**src/rtl/fix_add_pipe.sv**
```systemverilog
// Two-stage pipelined signed fixed-point adder/accumulator with a valid/ready handshake and per-lane accumulators.
// Define FIX_ADD_PIPE_SAT_EN for saturating results; otherwise results wrap and overflow is only reported.
module fix_add_pipe #(
    parameter int WIDTH = 32,
    parameter int LANES = 1
) (
    input  logic                     clk,
    input  logic                     rst,
    input  logic                     in_valid,
    output logic                     in_ready,
    input  logic [1:0]               in_op,
    input  logic [LANES*WIDTH-1:0]   in_a,
    input  logic [LANES*WIDTH-1:0]   in_b,
    output logic                     out_valid,
    input  logic                     out_ready,
    output logic [LANES*WIDTH-1:0]   out_sum,
    output logic [LANES-1:0]         out_ovf,
    output logic [LANES-1:0]         ovf_sticky,
    input  logic                     ovf_clr
);

    typedef enum logic [1:0] {
        OP_ADD  = 2'b00,
        OP_SUB  = 2'b01,
        OP_ACC  = 2'b10,
        OP_LOAD = 2'b11
    } op_e;

    // Exact result needs one guard bit; it overflowed when the top two bits differ.
    function automatic logic is_ovf(input logic [WIDTH:0] x);
        return x[WIDTH] ^ x[WIDTH-1];
    endfunction

    function automatic logic [WIDTH-1:0] fit(input logic [WIDTH:0] x);
`ifdef FIX_ADD_PIPE_SAT_EN
        if (is_ovf(x))
            return x[WIDTH] ? {1'b1, {(WIDTH-1){1'b0}}} : {1'b0, {(WIDTH-1){1'b1}}};
        else
            return x[WIDTH-1:0];
`else
        return x[WIDTH-1:0];
`endif
    endfunction

    function automatic logic [WIDTH:0] lane_calc(input op_e op, input logic [WIDTH-1:0] a,
                                                 input logic [WIDTH-1:0] b, input logic [WIDTH-1:0] acc);
        logic [WIDTH:0] a_x;
        logic [WIDTH:0] b_x;
        logic [WIDTH:0] acc_x;
        a_x   = {a[WIDTH-1], a};
        b_x   = {b[WIDTH-1], b};
        acc_x = {acc[WIDTH-1], acc};
        case (op)
            OP_ADD:  return a_x + b_x;
            OP_SUB:  return a_x - b_x;
            OP_ACC:  return acc_x + a_x;
            default: return a_x;
        endcase
    endfunction

    op_e              w_op;
    logic             w_stall;
    logic             w_accept;
    logic             w_acc_upd;
    logic [WIDTH:0]   w_s1_res [LANES];
    logic [LANES-1:0] w_s2_ovf;

    logic             r_s1_valid;
    logic [WIDTH:0]   r_s1_res [LANES];
    logic [WIDTH-1:0] r_acc    [LANES];

    assign w_op      = op_e'(in_op);
    assign w_stall   = out_valid && !out_ready;
    assign in_ready  = !w_stall;
    assign w_accept  = in_valid && in_ready;
    assign w_acc_upd = (w_op == OP_ACC) || (w_op == OP_LOAD);

    always_comb begin
        for (int i = 0; i < LANES; i++)
            w_s1_res[i] = lane_calc(w_op, in_a[i*WIDTH +: WIDTH], in_b[i*WIDTH +: WIDTH], r_acc[i]);
    end

    always_comb begin
        w_s2_ovf = '0;
        for (int i = 0; i < LANES; i++)
            w_s2_ovf[i] = is_ovf(r_s1_res[i]);
    end

    // NOTE: the per-lane accumulators and stage registers are real architectural state, so they are reset
    // explicitly rather than treated as don't-care storage; non-blocking assignments keep every read
    // in this block seeing the pre-edge value.
    always_ff @(posedge clk or posedge rst) begin
        if (rst) begin
            r_s1_valid <= 1'b0;
            r_s1_res   <= '{default: '0};
            r_acc      <= '{default: '0};
            out_valid  <= 1'b0;
            out_sum    <= '0;
            out_ovf    <= '0;
        end else if (!w_stall) begin
            r_s1_valid <= w_accept;
            if (w_accept) begin
                for (int i = 0; i < LANES; i++) begin
                    r_s1_res[i] <= w_s1_res[i];
                    if (w_acc_upd)
                        r_acc[i] <= fit(w_s1_res[i]);
                end
            end
            out_valid <= r_s1_valid;
            if (r_s1_valid) begin
                for (int i = 0; i < LANES; i++)
                    out_sum[i*WIDTH +: WIDTH] <= fit(r_s1_res[i]);
                out_ovf <= w_s2_ovf;
            end
        end
    end

    // Clear takes priority over an overflow landing in stage 2 on the same edge.
    always_ff @(posedge clk or posedge rst) begin
        if (rst)
            ovf_sticky <= '0;
        else if (ovf_clr)
            ovf_sticky <= '0;
        else if (!w_stall && r_s1_valid)
            ovf_sticky <= ovf_sticky | w_s2_ovf;
    end

endmodule

```
**config.mk**
```make
export PLATFORM = asap7
export DESIGN_NAME = fix_add_pipe
export DESIGN_NICKNAME = d
export VERILOG_FILES = /design/src/rtl/fix_add_pipe.sv
export SDC_FILE = /design/constraint.sdc
export NUM_CORES = 1
export LEC_CHECK = 0
export BUFFER_PORTS_ARGS = -buffer_cell BUFx2_ASAP7_75t_R
export CELL_PAD_IN_SITES_DETAIL_PLACEMENT = 1
export CELL_PAD_IN_SITES_GLOBAL_PLACEMENT = 2
export CORE_ASPECT_RATIO = 1.75
export CORE_MARGIN = 1.5
export CORE_UTILIZATION = 36
export CORNER = TC
export DETAILED_ROUTE_END_ITERATION = 7
export PLACE_DENSITY = 0.77
export SLEW_MARGIN = 30
export SYNTH_ARGS = -nofsm -noshare
export SYNTH_HDL_FRONTEND = slang
export SYNTH_SLANG_ARGS = --single-unit
```
**constraint.sdc**
```tcl
# times in ps, capacitances in fF
create_clock -name clk -period 580 [get_ports clk]
set_input_delay 116 -clock clk [delete_from_list [all_inputs] [get_ports clk]]
set_output_delay 116 -clock clk [all_outputs]
set_load 2 [all_outputs]
```
==> flow_summary_export.csv <==
group,metric,value,unit
die,dieArea,523,um^2
clock_tree,cts_setup_buffers,0,
synthesis,synth_adder_area_share,0.0285,
clock_tree,clock_path_buffers,2,
synthesis,yosys_warnings,1,
die,io_pins,107,
critical_path,slowest_stage,"OR5x1",
synthesis,yosysSeqAreaShare,0.272,
clock_tree,htreeDepth,3,
clock_tree,cts_resized,0,
sta,hold_viol_final,0,
synthesis,synth_cell_types,47,
die,num_rows,96,
sta,setup_tns,0,ps
clock_tree,postCtsHoldBufs,0,
critical_path,endpoint_kind,"register",
power,power_density,6030,nW/um^2
global_routing,overflow,0,
global_routing,grt_max_degree,61,
job,drv_cap,0,
layout,antenna_cells,0,
synthesis,ys_ff_latch,101,
drt,via_count,11135,
power,finalPower,1.04,mW
sta,setup_slack,13.0,ps
sta,fin_skew,7.41,ps
clock_tree,cts_buffers,9,
critical_path,worstSetupPathType,"in2reg",
drt,drtIter0Drc,211,
layout,final_area,172,um^2
drt,via_per_inst,6.88,
global_routing,grt_pass1_wl,5560,um
critical_path,crit_path_start_kind,"primary input",
sta,worst_slew_pin_slew,168,ps
sta,drv_slew,0,
synthesis,mappedNetlistArea,141,um^2
layout,postLayoutCoreUtil,0.444,
sta,setup_viol,0,
synthesis,async_reset_ff_frac,1.00,
synthesis,synth_cells,1100,
synthesis,synth.avg_cell_area,0.128,um^2
critical_path,path_cells,"BUFx2, OR5x1, OR5x1, BUFx6f, OR5x1, AND4x1, OR3x1, MAJx2, MAJx2, MAJx2, AND4x1, OA211x2, AO211x2, XNOR2x1, AO21x2",
critical_path,cp_max_fo,15,
layout,stdcell_count,1618,
clock_tree,cts_tree,"built",
clock_tree,clock_latency,61,ps
place,dpl.cell_count,1602,
critical_path,crit_required,619,ps
sta,max_freq,1760,MHz
critical_path,critPathArrivalTime,606,ps
global_routing,grt_pass1_vias,10531,
sta,fin_crit_sh,0.978,
drt,dr.pass1.iters,4,
sta,slew_headroom,0.473,
clock_tree,clk_pin_slew,21,ps
place,place_ws,-46.5,ps
drt,routed_wl,3570,um
die,chipWidth,17.9,um
synthesis,synth_ff_type,"DFFASRHQNx1",
die,die_y,29.2,um
layout,syn_to_final_growth,22.0,%
synthesis,synth_compound_area_frac,0.267,
synthesis,synth_comb_area_leader,"simple AND/OR/NAND/NOR gates",
power,p_leak,126,nW
global_routing,grt_busiest_layer,"M2",
outcome,status,"completed",
drt,drc_errors,0,
clock_tree,cts-root-buf,"BUFx8",
die,initial_core_util,0.364,
drt,wl_per_cell,2.20,um
synthesis,synth-simple-area-share,0.276,
synthesis,synthXorXnorAreaFrac,0.0886,
clock_tree,clkSinkCount,101,
place,placed_area,169,um^2
global_routing,use_m2,0.191,
layout,drive_gt1_frac,0.458,
place,place_congestion,0.584,
critical_path,max_stage_delay,56,ps
sta,rsz0062_at_grt,"no",
drt,ant_nets,0,
global_routing,m4_usage,0.0159,
power,ir_drop,1.95,mV
global_routing,gr-usage-m3,0.168,
layout,finalNetCount,1493,
sta,period_needed,567,ps
sta,hold_ws,60.1,ps
hold_path,hp-class,"reg2reg",
place,portBuffers,106,
global_routing,grt_usage,0.0809,
die,core,386,um^2
place,dp_hpwl,2970,um
==> synthesized netlist by cell type, types with 2 or more instances <==
master,count,area share
AND2x2,71,0.044
AND2x4,2,0.0021
AND3x1,42,0.026
AND4x1,18,0.013
AND5x1,3,0.0025
AO211x2,4,0.0066
AO21x1,81,0.050
AO21x2,2,0.0015
AO221x1,10,0.010
AO22x1,2,0.0019
AO31x2,4,0.0066
AO32x1,4,0.0033
AOI211x1,3,0.0037
AOI21x1,31,0.026
AOI221x1,9,0.013
AOI22x1,2,0.0021
BUFx2,61,0.032
BUFx3,2,0.0012
BUFx6f,3,0.0031
DFFASRHQNx1,101,0.27
INVx1,95,0.030
MAJx2,29,0.027
NAND2x1,108,0.067
NAND3x1,14,0.016
NOR2x1,35,0.022
NOR3x1,8,0.0091
OA211x2,30,0.025
OA21x2,97,0.070
OA22x2,2,0.0021
OA31x2,16,0.025
OAI21x1,19,0.016
OR2x2,25,0.016
OR3x1,42,0.026
OR4x1,27,0.020
OR5x1,12,0.0099
XNOR2x1,8,0.0099
XNOR2x2,49,0.056
XOR2x2,20,0.023
==> cells in the final DEF (no fill, tap or decap), types with 19 or more instances in the layout <==
master,count
XOR2x2,20
BUFx2,106
BUFx3,156
OA21x2,97
MAJx2,29
OAI21x1,19
NAND2x1,108
OR2x2,25
TIEHIx1,101
AO21x1,81
INVx1,92
DFFASRHQNx1,101
AND3x1,42
OR3x1,42
OA211x2,30
AOI21x1,31
OR4x1,27
XNOR2x2,49
AND2x2,70
NOR2x1,35
==> worst max-delay path: cells and delay by family <==
family	cells	cell delay [ps]
xor gates and xnor gates	1	12
adders and majority gates	3	101
AOI/OAI and AO/OA	3	86
and+or+nand+nor	6	241
buffers and inverters	2	43
==> per-layer routing <==
layer / share of wire / vias up / routed length, um
M5: 0.020 / 0 / 70
M4: 0.055 / 40 / 197
M7: 0 / - / 0
M1: - / 4373 / -
M6: 0 / 0 / 0
M2: 0.43 / 6329 / 1520
M3: 0.50 / 393 / 1780
==> power breakdown <==
part | switching [mW] | internal, mW | total (mW)
logic | 0.263 | 0.295 | 0.558
clock network | 0.0832 | 0.0616 | 0.145
registers | 0.0381 | 0.294 | 0.332
==> worst paths after layout <==
| check | start | end | slack, ps | cells past startpoint |
|---|---|---|---|---|
| worst max-delay path | in_b[4] | r_s1_res[32] | 13 | 15 |
| worst min register to register | r_s1_res[18] | r_s1_res[18] | 60 | 1 |
| min in group asynchronous | rst | out_sum[3] | 75 | 2 |
| max in group asynchronous | rst | r_acc[28] | 388 | 3 |
| worst min-delay path | r_s1_res[18] | r_s1_res[18] | 60 | 1 |
| worst max register to register | r_acc[1] | r_s1_res[30] | 48 | 17 |
==> state kept, by name (all words and copies together) (netlist names) <==
| register | count |
|---|---|
| out_sum | 32 |
| out_ovf | 1 |
| r_acc | 32 |
| out_valid | 1 |
| r_s1_valid | 1 |
| ovf_sticky | 1 |
| r_s1_res | 33 |
==> cell type report <==
cell class	count	area, um^2
timing repair buffer	277	23.6
tie	101	4.42
multi-input combinational	836	93.0
clock inverter	7	1.01
tap	192	5.60
inverter	95	4.24
fill	2632	215
clock buffer	9	1.57
sequential	101	38.3
==> kinds of logic after synthesis <==
kind of cell / Yosys count
AOI/OAI and AO/OA: 319
xor gates and xnor gates: 77
adders and majority gates: 30
buffers and inverters: 162
DFF: 101
other: 1
and+or+nand+nor: 410
No activity file was read; power rests on OpenSTA's default activity.
